==> src/rtl/pulse_pattern_receiver.sv <==
// Receive end of the serial pulse link: captures a WIDTH-bit pattern MSB-first, then
// verifies that the stream keeps repeating it, reporting lock and a saturating error count.
module pulse_pattern_receiver #(
  parameter int WIDTH = 16,
  parameter int ERR_W = 8
) (
  input  logic             clock,
  input  logic             reset_n,
  input  logic             start,
  input  logic             serial_in,
  output logic [WIDTH-1:0] word_out,
  output logic             word_valid,
  output logic             locked,
  output logic             mismatch,
  output logic [ERR_W-1:0] err_count,
  output logic             busy
);

  localparam int CNT_W = (WIDTH > 2) ? $clog2(WIDTH) : 1;
  localparam logic [CNT_W-1:0] LAST_BIT = CNT_W'(WIDTH - 1);
  localparam logic [CNT_W-1:0] ONE_BIT  = CNT_W'(1);

  typedef enum logic [1:0] {
    IDLE    = 2'd0,
    CAPTURE = 2'd1,
    VERIFY  = 2'd2
  } state_t;

  state_t             state_q, state_d;
  logic [WIDTH-1:0]   shreg_q, shreg_d;
  logic [WIDTH-1:0]   ref_q, ref_d;
  logic [WIDTH-1:0]   word_q, word_d;
  logic [CNT_W-1:0]   bitcnt_q, bitcnt_d;
  logic [ERR_W-1:0]   err_q, err_d;
  logic               word_valid_q, word_valid_d;
  logic               mismatch_q, mismatch_d;
  logic               locked_q, locked_d;
  logic               busy_q;

  logic [WIDTH-1:0]   captured_word;
  logic [WIDTH-1:0]   first_sample;
  logic               expected_bit;

  assign captured_word = {shreg_q[WIDTH-2:0], serial_in};
  // A new capture always begins with the current sample as bit 1, so nothing is dropped.
  assign first_sample  = {{(WIDTH-1){1'b0}}, serial_in};
  assign expected_bit  = ref_q[WIDTH-1];

  always_ff @(posedge clock) begin
    if (!reset_n) begin
      state_q      <= IDLE;
      shreg_q      <= '0;
      ref_q        <= '0;
      word_q       <= '0;
      bitcnt_q     <= '0;
      err_q        <= '0;
      word_valid_q <= 1'b0;
      mismatch_q   <= 1'b0;
      locked_q     <= 1'b0;
      busy_q       <= 1'b0;
    end else begin
      state_q      <= state_d;
      shreg_q      <= shreg_d;
      ref_q        <= ref_d;
      word_q       <= word_d;
      bitcnt_q     <= bitcnt_d;
      err_q        <= err_d;
      word_valid_q <= word_valid_d;
      mismatch_q   <= mismatch_d;
      locked_q     <= locked_d;
      busy_q       <= (state_d != IDLE);
    end
  end

  always_comb begin
    state_d      = state_q;
    shreg_d      = shreg_q;
    ref_d        = ref_q;
    word_d       = word_q;
    bitcnt_d     = bitcnt_q;
    err_d        = err_q;
    word_valid_d = 1'b0;
    mismatch_d   = 1'b0;
    locked_d     = locked_q;

    case (state_q)
      IDLE: begin
        if (start) begin
          state_d  = CAPTURE;
          shreg_d  = first_sample;
          bitcnt_d = ONE_BIT;
        end
      end

      CAPTURE: begin
        if (start) begin
          shreg_d  = first_sample;
          bitcnt_d = ONE_BIT;
          locked_d = 1'b0;
        end else if (bitcnt_q == LAST_BIT) begin
          shreg_d      = captured_word;
          word_d       = captured_word;
          ref_d        = captured_word;
          word_valid_d = 1'b1;
          bitcnt_d     = '0;
          state_d      = VERIFY;
        end else begin
          shreg_d  = captured_word;
          bitcnt_d = bitcnt_q + ONE_BIT;
        end
      end

      VERIFY: begin
        // A restart request takes priority and is not treated as an error.
        if (start) begin
          state_d  = CAPTURE;
          shreg_d  = first_sample;
          bitcnt_d = ONE_BIT;
          locked_d = 1'b0;
        end else if (serial_in == expected_bit) begin
          ref_d = {ref_q[WIDTH-2:0], ref_q[WIDTH-1]};
          if (bitcnt_q == LAST_BIT) begin
            locked_d = 1'b1;
            bitcnt_d = '0;
          end else begin
            bitcnt_d = bitcnt_q + ONE_BIT;
          end
        end else begin
          mismatch_d = 1'b1;
          locked_d   = 1'b0;
          if (!(&err_q)) begin
            err_d = err_q + ERR_W'(1);
          end
          state_d  = CAPTURE;
          shreg_d  = first_sample;
          bitcnt_d = ONE_BIT;
        end
      end

      default: begin
        state_d  = IDLE;
        locked_d = 1'b0;
      end
    endcase
  end

  assign word_out   = word_q;
  assign word_valid = word_valid_q;
  assign locked     = locked_q;
  assign mismatch   = mismatch_q;
  assign err_count  = err_q;
  assign busy       = busy_q;

endmodule

==> config.mk <==
export PLATFORM = ihp-sg13g2
export DESIGN_NAME = pulse_pattern_receiver
export DESIGN_NICKNAME = d
export VERILOG_FILES = /design/src/rtl/pulse_pattern_receiver.sv
export SDC_FILE = /design/constraint.sdc
export NUM_CORES = 1
export LEC_CHECK = 0
export BUFFER_PORTS_ARGS = -buffer_cell sg13g2_buf_2
export CELL_PAD_IN_SITES_DETAIL_PLACEMENT = 2
export CELL_PAD_IN_SITES_GLOBAL_PLACEMENT = 2
export CORE_UTILIZATION = 30
export DETAILED_ROUTE_END_ITERATION = 7
export MAX_ROUTING_LAYER = Metal4
export PLACE_DENSITY_LB_ADDON = 0.1
export SYNTH_ARGS = -nofsm -noshare
export SYNTH_HDL_FRONTEND = slang
export SYNTH_SLANG_ARGS = --single-unit
==> constraint.sdc <==
create_clock -name clock -period 3.3 [get_ports clock]
set_input_delay 0.165 -clock clock [delete_from_list [all_inputs] [get_ports clock]]
set_output_delay 0.165 -clock clock [all_outputs]
set_load 0.02 [all_outputs]
## Word-level counts from Yosys, hierarchy flattened

Cells that the tools add are included.

- Logic and storage cells: 73
- Input bits: 4
- Register bits after elaboration: 65

- Muxes and demuxes: 29
- Bitwise logic cells: 7
- Add/subtract/negate cells: 2
- Equality and inequality tests: 12
- Reductions and logical operators: 13

Operators with widths:

| operator | number |
|---|---|
| $mux W16 | 4 |
| $mux W15 | 4 |
| $pmux W15 S3 | 1 |
| $pmux W16 S2 | 1 |
| $mux W4 | 5 |
| $ne A2 B2 Y1 const B | 6 |
| $pmux W4 S3 | 1 |
| $mux W2 | 5 |
| $reduce_and A3 Y1 | 3 |
| $add A8 B1 Y8 const B | 1 |
| $reduce_and A8 Y1 | 1 |
| $not A1 Y1 | 7 |
| $mux W1 | 6 |
| $pmux W2 S3 | 1 |
| $reduce_or A3 Y1 | 2 |
| $reduce_and A5 Y1 | 1 |
| $add A4 B1 Y4 const B | 1 |
| $eq A4 B4 Y1 const B | 1 |
| $ne A4 B4 Y1 const B | 1 |
| $reduce_and A4 Y1 | 1 |
| $reduce_bool A2 Y1 | 2 |
| $ne A3 B3 Y1 const B | 1 |
| $pmux W1 S3 | 1 |
| $reduce_bool A3 Y1 | 1 |
| 5 further kinds | 5 |

## Depth between registers and ports, before layout

Gate-level depths: netlist of the first run.

- Depth after elaboration: 5
- Depth in mapped cells: 8
- Gate-level depth less buffers: 4

## Worst setup path before layout of the first run

Ideal clock, no wire load.

- Path kind: register to register
- From: reg state_q[1]
- To: reg ref_q[15]
- Library setup time: 0.127 ns
- Path buffers: 3
- Data arrival time: 0.958 ns
- Period minus slack after synthesis: 1.085 ns
- Path slack: 2.215 ns
- Stages on the path, launching flop included: 8
- Cell sequence: dfrbpq_1 nor2b_2 nand3b_1 buf_2 and2_1 buf_4 buf_8 o21ai_1

- Longest elaborated chain between the ends: 3

Ends and longest elaborated chain:

| element | RTL line | source |
|---|---|---|
| from (decl) | 29 | `state_t state_q, state_d;` |
| from (signal assigned) | 62 | `state_q <= state_d;` |
| $eq A2 B2 Y1 / $eq A2 B1 Y1 (equally long branches) | 86 | `case (state_q)` |
| $ne A2 B2 Y1 (no line) / $reduce_bool A2 Y1 (equally long branches) | - |  |
| $reduce_and A5 Y1 (no line) | - |  |
| to (signal assigned) | 64 | `ref_q <= ref_d;` |
| to (decl) | 31 | `logic [WIDTH-1:0] ref_q, ref_d;` |

Several ways; a longest one is shown, not always the timed one.
A chain may end at the register's enable or synchronous reset.

## Worst setup path after layout of the first run

- From: reg bitcnt_q[1]
- To: reg word_q[3] (netlist: word_out[3])

- Longest elaborated chain between the ends: 2

Ends and longest elaborated chain:

| element | RTL line | source |
|---|---|---|
| from (decl) | 33 | `logic [CNT_W-1:0] bitcnt_q, bitcnt_d;` |
| from (signal assigned) | 66 | `bitcnt_q <= bitcnt_d;` |
| $eq A4 B4 Y1 | 100 | `end else if (bitcnt_q == LAST_BIT) begin` |
| $reduce_and A3 Y1 (no line) | - |  |
| to (signal assigned) | 65 | `word_q <= word_d;` |
| to (decl) | 32 | `logic [WIDTH-1:0] word_q, word_d;` |

Every way passes these cells.

==> results.txt, run 1 <==
----------------------------------------------------
[Outcome]
  Result of the run ... finished with violations
  Failing checks ... fanout limit

[Routing]
  Count of routing violations after the opening detailed-route iteration ... roughly 130
  DRC violations left ... 0
  WL Metal2 ... a little over 6000 um
  Via count ... between 2000 and 3000
  Drt first pass iters ... 4
  Antenna-violating nets left ... 0
  Avg WL per Cell ... 24.2 um
  WL Metal4 ... 33 um
  Via density ... 5.54
  Final wirelength ... 11000 um
  Metal3 routed WL ... 4850 um

[Synth]
  Average size of a mapped cell ... 17.5 sq um
  Share of the synthesized area in the top cell type ... a little under three fifths
  Post-synthesis sequential area ratio ... 56.3%
  Cell type with the highest aggregate area in the netlist ... sg13g2_dfrbpq_1
  Dominant cells by area after synthesis ... sg13g2_dfrbpq_1 56%, sg13g2_nand2_1 7.1%, sg13g2_mux2_1 5.1%
  Post-Syn Instances ... ~320
  Seq cells post-synth ... 65
  Post-synthesis cell area ... between 5000 and 6000 sq um
  Cell variety after synth ... 31
  Total of warnings raised by yosys ... 1

[STA]
  Clock period minus worst slack ... 1.41 ns
  Final worst clock skew ... 0.00225 ns
  Final clock period utilization by the worst path ... 42.8%
  Setup repair after global routing missed its margin ... false
  Final hold violations ... 0
  Number of max-fanout violations in the final report ... 1
  Final number of setup-violating endpoints ... 0
  Slew HR ... between 80% and 90%
  Worst Max-Slew Pin Slew ... 0.338 ns
  Number of pins exceeding their max-slew limit in the final report ... 0
  Achievable clock frequency ... 707 MHz
  Hold WS ... 0.0367 ns
  Total Negative Setup Slacks ... 0 ns

[CTS]
  Gates resized, CTS repair ... 0
  CTS clock-pin slew for the worst setup and hold paths ... 0.03 ns
  TritonCTS Sinks ... 65
  Buffer levels on the longest clock path ... 2
  Hold bufs inserted after CTS ... 0
  Maximum level of the CTS H-tree ... 4
  Clock latency of the later-clocked register in the worst-skew pair ... 0.33 ns
  CTS Buf Count ... 17
  Root buffer cell ... sg13g2_buf_4
  Post-CTS Setup Inserts ... 0
  CTS tree ... done

[Setup path]
  Series of cell instances along the critical path ... nand4_1 > or3_1 > buf_1 > buf_1 > nand2_1 > a21oi_1
  Nature of the critical path startpoint ... flop
  Delay contributed by the slowest stage of the critical path ... 0.31 ns
  Most used cell, CP ... sg13g2_buf_1
  Logic depth of the worst register-to-register path ... 6
  Type of the worst setup path ... reg2reg
  Crit end category ... flop
  CP max FO ... 8
  Critical path data arrival time ... 1.62 ns
  Data required time at the worst endpoint ... 3.51 ns
  Cell with the largest stage delay on the worst path ... sg13g2_or3_1

[Floorplanning]
  Tap Count ... 0
  Die span in x ... 172 um
  Boundary pin count ... 32
  Row cnt ... 35
  Die Ht ... 172 um
  Die area ... 29700 sq um
  Starting density of the core ... 31.3%
  Placeable Area ... 18100 sq um

[Job]
  Max_cap viols ... 0

[Pwr]
  Overall power ... 1.74 mW
  LEAKAGE ... around 710 nW
  Peak VDD IR ... 10.2 mV
  Pwr Density ... 254 nW/um^2

[Layout]
  Fin nets ... about 450
  Share of cells above drive strength 1 ... 11.2%
  Filler instances ... between 1000 and 1500
  Final antenna diode count ... 0
  Synth-to-layout area growth ... 21.1%

[Global routing]
  GRT Resource Usage Total ... 7.41%
  Pin count of the biggest net entering global routing ... 17
  Global-route wire length before repair ... 18100 um
  Total congestion overflow after global routing ... 0
  Initial antenna violation count ... 0
  Vias in the first global route ... between 2000 and 3000

[Placement]
  Total half-perimeter wirelength after legalization and detailed placement ... a little over 8000 um
  Count of buffers inserted at the top-level ports ... 31
  Gp weighted congestion ... 0.541

[Hold path]
  Min-Delay Path Depth ... 2
  Path class of the lowest-slack min-delay path ... in2reg

----------------------------------------------------
[metal layers]
layer   track usage (%)  share of wire [%]  vias to the layer above
Metal1                -                  -                     1368
Metal2             13.3                 56                     1135
Metal3             8.60                 44                       10
Metal4                0               0.30                        0
Metal5                -                  0                        -
[cells in the mapped netlist (all sizes together)]
cell type  number
tiehi           1
a21oi          27
inv             7
nor2           28
a22oi          14
nand3           3
nor3           10
nor2b           2
nand2b          3
mux2           16
dfrbpq         65
nand4          20
nand2          55
nand3b          2
or3             2
and2            5
xnor2           4
buf            25
a221oi          3
or2             1
o21ai          22
a21o            1
xor2            1
and3            3
nor4            3
[worst max-delay path, delay by kind of cell (launching register included)]
family / cells / cell delay, ns
AOI/OAI and AO/OA: 1 / 0.06
buffers and inverters: 2 / 0.36
DFF: 1 / 0.21
and+or+nand+nor: 3 / 0.67
[registers in the layout, indices dropped and copies added (netlist names), 2 cells and up]
name,cells
state_q,2
err_count,8
bitcnt_q,4
shreg_q,15
ref_q,16
word_out,16
[cells by family (layout without fill, tap and decap cells)]
group           after synthesis  after routing  share of synthesized area [%]
flops                        65             65                           56.3
simple gates                137            137                           20.9
compound gates               67             67                           11.5
buf+inv                      32             99                           4.81
other cells                   1             65                          0.128
xor+xnor                      5              5                           1.28
mux                          16             16                           5.13
[path summary, 6_finish.rpt]
check | start | slack (ns) | endpoint
max | bitcnt_q[1]$_SDFFE_PN0P_ | 1.89 | word_out[3]$_SDFFE_PN0P_
min reg2reg | ref_q[11]$_SDFFE_PN0P_ | 0.29 | ref_q[11]$_SDFFE_PN0P_
min | reset_n | 0.04 | err_count[6]$_SDFFE_PN0P_
max reg2reg | bitcnt_q[1]$_SDFFE_PN0P_ | 1.89 | word_out[3]$_SDFFE_PN0P_
[where the power goes]
part | switching (mW) | internal [mW] | total (mW)
logic | 0.0352 | 0.0116 | 0.0469
clock network | 0.244 | 0.379 | 0.624
registers | 0.00279 | 1.07 | 1.07
[layout make-up]
type	instances	area, sq um	area share (%)
clock buffers	17	392	5.72
clock inverters	15	81.6	1.19
inverters	7	38.1	0.556
multi-input cells	225	2200	32.0
flip-flops and latches	65	3180	46.4
tie cells	65	472	6.88
repair buffers	60	492	7.17
[placed cells by master, fill, tap and decap left out, types with 14 or more instances in the layout]
cell type        synthesis  routed
sg13g2_buf_2             4      31
sg13g2_tiehi             1      65
sg13g2_buf_1            16      29
sg13g2_nand4_1          20      20
sg13g2_dfrbpq_1         65      65
sg13g2_inv_1             7      22
sg13g2_nor2_1           28      28
sg13g2_a22oi_1          14      14
sg13g2_mux2_1           16      16
sg13g2_o21ai_1          22      22
sg13g2_a21oi_1          27      27
sg13g2_buf_8             1      16
sg13g2_nand2_1          55      55
[through the flow]
stage / setup WS, ns / cell area, sq um / util (%) / std cells
finish: 1.89 / 6860 / 37.9 / 454
global route: 1.73 / 6860 / 37.9 / 454
CTS: 1.88 / 6860 / 37.9 / 454
detailed placement: 1.89 / 6380 / 35.3 / 422
global placement: 1.93 / 6380 / 35.3 / 422
floorplan: 2.21 / 6130 / - / 387
(Power assumes the default switching activity.)
==> run 2: changes to the inputs <==
Settings changed: ABC_AREA set to 1.
Clock period 3.3 ns to 1.48 ns, I/O delays scaled along.
==> results.txt, run 2 <==
----------------------------------------------------
[Setup path]
  Number of buffers and inverters on the critical path ... 1
  Data required time at the worst endpoint ... 1.69 ns
  Type of the worst setup path ... reg2reg
  CP max FO ... 8
  Reg2reg end ... ref_q[11]$_SDFFE_PN0P_
  Nature of the critical path startpoint ... flop
  Cell with the largest stage delay on the worst path ... sg13g2_nand3_1
  Critical path data arrival time ... 1.48 ns
  Launch instance of the worst register-to-register path ... ref_q[15]$_SDFFE_PN0P_
  R2r setup slk ... 0.21 ns
  Delay contributed by the slowest stage of the critical path ... ~0.28 ns
  Series of cell instances along the critical path ... xnor2_1 > nand3_1 > nand2_2 > buf_2 > o21ai_1 > a21oi_1
  Top delay family on crit path ... simple AND/OR/NAND/NOR gates
  Logic depth of the worst register-to-register path ... 6
  Crit path from ... ref_q[15]$_SDFFE_PN0P_
  Crit end category ... flop

[Global routing]
  Global-route track usage on Metal4 ... 0%
  GRT Resource Usage Total ... 7.71%
  Metal3 global-route usage ... under 10%
  Total congestion overflow after global routing ... 0
  Vias in the first global route ... between 2000 and 3000
  Global-route wire length before repair ... 17800 um
  Layer carrying the most global-route usage ... Metal2
  Pin count of the biggest net entering global routing ... 17
  Initial antenna violation count ... 0
  Grt Metal2 use ... 14.7%

[CTS]
  CTS tree ... done
  Maximum level of the CTS H-tree ... 4
  Root buffer cell ... sg13g2_buf_4
  Buffer levels on the longest clock path ... 2
  CTS clock-pin slew for the worst setup and hold paths ... 0.03 ns
  CTS Buf Count ... 17
  TritonCTS Sinks ... 65
  Clock latency of the later-clocked register in the worst-skew pair ... 0.34 ns

[Pwr]
  Switching Share ... 16.3%
  Net Sw Power ... 634 uW
  Pwr Density ... 576 nW/um^2
  Power share of the combinational group ... 2.7%
  LEAKAGE ... between 600 and 700 nW
  Peak VDD IR ... 6.16 mV
  P_int ... roughly 3.3 mW
  Share of total power in sequential cells ... between 60 and 70%
  Clock power frac ... 35.9%

[Layout]
  Fin nets ... ~460
  Final antenna diode count ... 0
  Post-layout instance area ... ~6800 sq um
  Most frequent cells in the layout ... 65 x sg13g2_dfrbpq_1, 65 x sg13g2_tiehi, 63 x sg13g2_a21oi_1, 46 x sg13g2_inv_1, 41 x sg13g2_nand2_1
  Synth-to-layout area growth ... 24.4%
  Share of cells above drive strength 1 ... a little over an eighth

[STA]
  Slew HR ... 88.8%
  Number of max-fanout violations in the final report ... 1
  Number of pins exceeding their max-slew limit in the final report ... 0
  Setup repair after global routing missed its margin ... false
  Total Negative Setup Slacks ... 0 ns
  Final worst clock skew ... 0.00475 ns
  Final clock period utilization by the worst path ... 85.8%
  Achievable clock frequency ... a little under 800 MHz
  Worst Max-Slew Pin Slew ... between 0.2 and 0.3 ns
  Final number of setup-violating endpoints ... 0
  Clock period minus worst slack ... 1.27 ns
  Final hold violations ... 0

[Floorplanning]
  Die Ht ... 170 um
  Die area ... 28800 sq um
  Row cnt ... 35
  Die span in x ... roughly 170 um
  Tap Count ... 0
  Boundary pin count ... 32
  Starting density of the core ... 30.7%
  Placeable Area ... 17700 sq um

[Synth]
  Share of the synthesized area in the top cell type ... about three fifths
  Cell type with the highest aggregate area in the netlist ... sg13g2_dfrbpq_1
  Post-synth top flop ... sg13g2_dfrbpq_1
  Post-synthesis sequential area ratio ... 58.6%
  Total of warnings raised by yosys ... 1
  Post-synthesis cell area ... 5430 sq um
  Cell variety after synth ... 25
  Most numerous cell types in the synthesized netlist ... 65 x sg13g2_dfrbpq_1, 63 x sg13g2_a21oi_1, 42 x sg13g2_nand2_1
  Seq cells post-synth ... between 60 and 70
  Dominant cells by area after synthesis ... sg13g2_dfrbpq_1 59%, sg13g2_a21oi_1 11%, sg13g2_o21ai_1 6.2%
  Most instantiated library cell after synthesis ... sg13g2_dfrbpq_1
  Post-Syn Instances ... around 330
  Average size of a mapped cell ... 16.5 sq um

[Placement]
  Total half-perimeter wirelength after legalization and detailed placement ... 8100 um
  Gp weighted congestion ... around 0.58
  Area after detailed placement ... 6220 sq um
  Count of buffers inserted at the top-level ports ... 31

[Hold path]
  Min-Delay Path Depth ... 3
  End point of the most critical hold path ... mismatch$_SDFF_PP0_
  Beginning of the worst hold path ... start
  Path class of the lowest-slack min-delay path ... in2reg

[Routing]
  Via count ... 2441
  Final wirelength ... 10800 um
  Antenna-violating nets left ... 0
  Avg WL per Cell ... 23.0 um
  Via density ... 5.19
  DRC violations left ... 0
  Count of routing violations after the opening detailed-route iteration ... 99
  Drt first pass iters ... 4

[Outcome]
  Failing checks ... fanout limit
  Result of the run ... finished with violations

[Job]
  Max_cap viols ... 0

----------------------------------------------------
## run 2: cell count changes in the layout (fill, tap and decap cells not counted), moves of 4 or more
cell            previous run  this run
sg13g2_nor3_1              9         4
sg13g2_buf_1              29        23
sg13g2_buf_2              31        35
sg13g2_o21ai_1            22        37
sg13g2_inv_1              22        46
sg13g2_a21oi_1            27        63
sg13g2_nand4_1            20         3
sg13g2_nor2_1             28        21
sg13g2_a22oi_1            14         0
sg13g2_and2_1              5         1
sg13g2_mux2_1             16         0
sg13g2_nand3_1             3        24
sg13g2_nand2_1            55        41
## run 2: worst max path at each step
stage                                      endpoint  depth (start not counted)
after detailed placement      ref_q[9]$_SDFFE_PN0P_                          9
after CTS                     ref_q[9]$_SDFFE_PN0P_                          9
final                        ref_q[11]$_SDFFE_PN0P_                          6
after global placement    word_out[12]$_SDFFE_PN0P_                          9
after floorplan           err_count[0]$_SDFFE_PN0P_                          7
after global routing         ref_q[11]$_SDFFE_PN0P_                          9
## run 2: logic make-up (layout without fill, tap and decap cells)
group | count (synthesis) | in the layout | synth area share [%]
flip-flops | 65 | 65 | 58.6
buffers and inverters | 51 | 128 | 6.78
XOR/XNOR | 6 | 6 | 1.60
AO/OA/AOI/OAI | 102 | 102 | 17.2
AND/OR/NAND/NOR | 104 | 104 | 15.7
other | 1 | 65 | 0.134
## run 2: metal layers
layer / vias up / wire length [um]
Metal5: - / 0
Metal4: 0 / 11
Metal3: 6 / 4560
Metal2: 1082 / 6240
Metal1: 1353 / -
## run 2: worst register-to-register path: stages, from the launching register on
cell and delay, ns:
sg13g2_dfrbpq_1 0.21, sg13g2_xnor2_1 0.14, sg13g2_nand3_1 0.28, sg13g2_nand2_2 0.18, sg13g2_buf_2 0.17, sg13g2_o21ai_1 0.08, sg13g2_a21oi_1 0.08
## run 2: through the flow
step | std cells | utilization (%) | worst slack, ns | hold WS, ns | total power [mW]
5_1_grt | 470 | 38.2 | 0.0343 | 0.268 | 4.04
3_5_place_dp | 433 | 35.1 | 0.0584 | 0.258 | 2.52
3_3_place_gp | 433 | 35.1 | 0.180 | 0.254 | 2.52
2_1_floorplan | 393 | - | 0.387 | 0.133 | 2.48
6_report | 470 | 38.2 | 0.211 | 0.271 | 3.90
4_1_cts | 468 | 38.1 | 0.0402 | 0.259 | 3.94
## run 2: final cells by class
type / count / area, sq um
clock buffers: 17 / 392
clock inverters: 15 / 81.6
fillers: 1242 / 11000
inverters: 33 / 183
multi-input cells: 212 / 1880
flip-flops and latches: 65 / 3180
tie cells: 65 / 472
repair buffers: 63 / 572
## run 2: power groups by stage
stage / Sequential [mW] / Clock, mW / Combinational (mW)
4_1_cts: 2.39 / 1.45 / 0.103
6_report: 2.39 / 1.40 / 0.104
3_5_place_dp: 2.42 / 0 / 0.0978
5_1_grt: 2.39 / 1.53 / 0.121
2_1_floorplan: 2.42 / 0 / 0.0626
3_3_place_gp: 2.42 / 0 / 0.0972
## run 2: repair_timing
action	CTS	global route
resized for setup	0	1
hold endpoints to repair	7	0
hold buffers	3	0
endpoints found under the setup margin	0	23
setup buffers	0	2
==> run 3: changes to the inputs <==
Settings changed: GPL_TIMING_DRIVEN set to 0.
==> results.txt, run 3 (same netlist as run 2, synthesis figures left out) <==
----------------------------------------------------
[Setup path]
  Nature of the critical path startpoint ... flop
  Logic depth of the worst register-to-register path ... 9
  Most used cell, CP ... sg13g2_buf_2
  Delay contributed by the slowest stage of the critical path ... 0.21 ns
  CP max FO ... 8
  Crit end category ... flop
  Type of the worst setup path ... reg2reg
  Series of cell instances along the critical path ... inv_1 > nor2_2 > nand3_1 > buf_4 > nand2_2 > buf_2 > buf_2 > nand2_1 > a21oi_1
  Critical path data arrival time ... about 1.6 ns
  Cell with the largest stage delay on the worst path ... sg13g2_dfrbpq_1
  Data required time at the worst endpoint ... 1.68 ns

[Floorplanning]
  Placeable Area ... 17700 sq um
  Tap Count ... 0
  Die span in x ... approximately 170 um
  Die Ht ... 170 um
  Boundary pin count ... 32
  Starting density of the core ... a little under a third
  Row cnt ... 35
  Die area ... 28800 sq um

[Routing]
  Final wirelength ... 12000 um
  Antenna-violating nets left ... 0
  Via density ... between 5 and 6
  Highest metal layer used by the detailed router ... Metal4
  WL Metal2 ... 6830 um
  Avg WL per Cell ... around 25 um
  Count of routing violations after the opening detailed-route iteration ... 96
  Metal3 routed WL ... 5210 um
  Drt first pass iters ... 4
  DRC violations left ... 0
  WL Metal4 ... 6 um
  Via count ... 2507

[Layout]
  Post-layout instance area ... a little under 7000 sq um
  Most frequent cells in the layout ... 65 x sg13g2_dfrbpq_1, 65 x sg13g2_tiehi, 63 x sg13g2_a21oi_1, 46 x sg13g2_inv_1, 40 x sg13g2_nand2_1
  Filler instances ... 1231
  Synth-to-layout area growth ... 26.6%
  Fin nets ... 470
  Share of cells above drive strength 1 ... 15.4%
  Final antenna diode count ... 0
  Multi-input gate area ... 1880 sq um
  Area occupied by registers ... about 3200 sq um

[Placement]
  Total half-perimeter wirelength after legalization and detailed placement ... 9200 um
  Gp weighted congestion ... 0.572
  Area after detailed placement ... 6310 sq um
  Count of buffers inserted at the top-level ports ... 31

[Global routing]
  GRT Resource Usage Total ... under 10%
  Vias in the first global route ... around 2900
  Global-route wire length before repair ... 19400 um
  Initial antenna violation count ... 0
  Total congestion overflow after global routing ... 0
  Pin count of the biggest net entering global routing ... 17

[STA]
  Total Negative Setup Slacks ... 0 ns
  Number of max-fanout violations in the final report ... 1
  Setup repair after global routing missed its margin ... true
  Final hold violations ... 0
  Slew HR ... between 90% and 100%
  Achievable clock frequency ... between 700 and 800 MHz
  Hold WS ... just over 0.04 ns
  Number of pins exceeding their max-slew limit in the final report ... 0
  Final clock period utilization by the worst path ... 91.1%
  Worst Max-Slew Pin Slew ... 0.215 ns
  Final number of setup-violating endpoints ... 0
  Final worst clock skew ... around 0.0075 ns
  Clock period minus worst slack ... 1.35 ns

[Pwr]
  Peak VDD IR ... 6.17 mV
  Pwr Density ... approximately 570 nW/um^2
  LEAKAGE ... 688 nW

[Outcome]
  Result of the run ... finished with violations
  Failing checks ... fanout limit

[CTS]
  CTS clock-pin slew for the worst setup and hold paths ... 0.03 ns
  CTS tree ... done
  CTS Buf Count ... 17
  Root buffer cell ... sg13g2_buf_4
  Clock latency of the later-clocked register in the worst-skew pair ... 0.33 ns
  Maximum level of the CTS H-tree ... 4
  TritonCTS Sinks ... 65
  Buffer levels on the longest clock path ... 2

[Hold path]
  Min-Delay Path Depth ... 3
  Path class of the lowest-slack min-delay path ... in2reg

[Job]
  Max_cap viols ... 0

----------------------------------------------------
## run 3: layer usage
metal / GRT usage (%) / vias to the layer above
Metal4: 0 / 0
Metal5: - / -
Metal2: 15.7 / 1134
Metal1: - / 1369
Metal3: 9.54 / 4
## run 3: worst paths after layout
kind / startpoint / end / slack, ns
max: state_q[1]$_SDFF_PN0_ / shreg_q[9]$_SDFFE_PN0P_ / 0.13
min: reset_n / shreg_q[14]$_SDFFE_PN0P_ / 0.04
max reg2reg: state_q[1]$_SDFF_PN0_ / shreg_q[9]$_SDFFE_PN0P_ / 0.13
min reg2reg: word_out[15]$_SDFFE_PN0P_ / word_out[15]$_SDFFE_PN0P_ / 0.29
## run 3: critical path, delay by kind of cell (launching register included)
family,cells,cell delay (ns)
buffers and inverters,4,0.46
flip-flops,1,0.21
AND/OR/NAND/NOR,4,0.48
AO/OA/AOI/OAI,1,0.08
## run 3: area by class of cell
class	count	area share (%)
Buffer	18	2.69
Clock buffer	17	5.70
Clock inverter	15	1.19
Inverter	33	2.66
Multi-Input combinational cell	212	27.4
Sequential cell	65	46.3
Tie cell	65	6.86
Timing Repair Buffer	54	7.20
## run 3: metrics by stage
| step | worst slack [ns] | power, mW | util, % | std cells |
|---|---|---|---|---|
| 2_1_floorplan | 0.387 | 2.48 | - | 393 |
| 3_3_place_gp | 0.156 | 2.51 | 34.9 | 424 |
| 3_5_place_dp | -0.156 | 2.52 | 35.6 | 442 |
| 4_1_cts | 0.0333 | 3.94 | 38.7 | 479 |
| 5_1_grt | -0.00379 | 4.04 | 38.8 | 479 |
| 6_report | 0.132 | 3.89 | 38.8 | 479 |
## run 3: timing repair
| action | in CTS | in global routing |
|---|---|---|
| hold buffers | 2 | 0 |
| setup buffers | 3 | 0 |
| endpoints found under the setup margin | 28 | 34 |
| hold endpoints to repair | 4 | 0 |
| gates resized for setup | 4 | 7 |
| pin swaps | 1 | 0 |
## run 3: power breakdown
group          internal [mW]  total, mW  switching (mW)
clock network          0.844       1.39           0.546
logic                 0.0260      0.105          0.0794
registers               2.39       2.39         0.00599
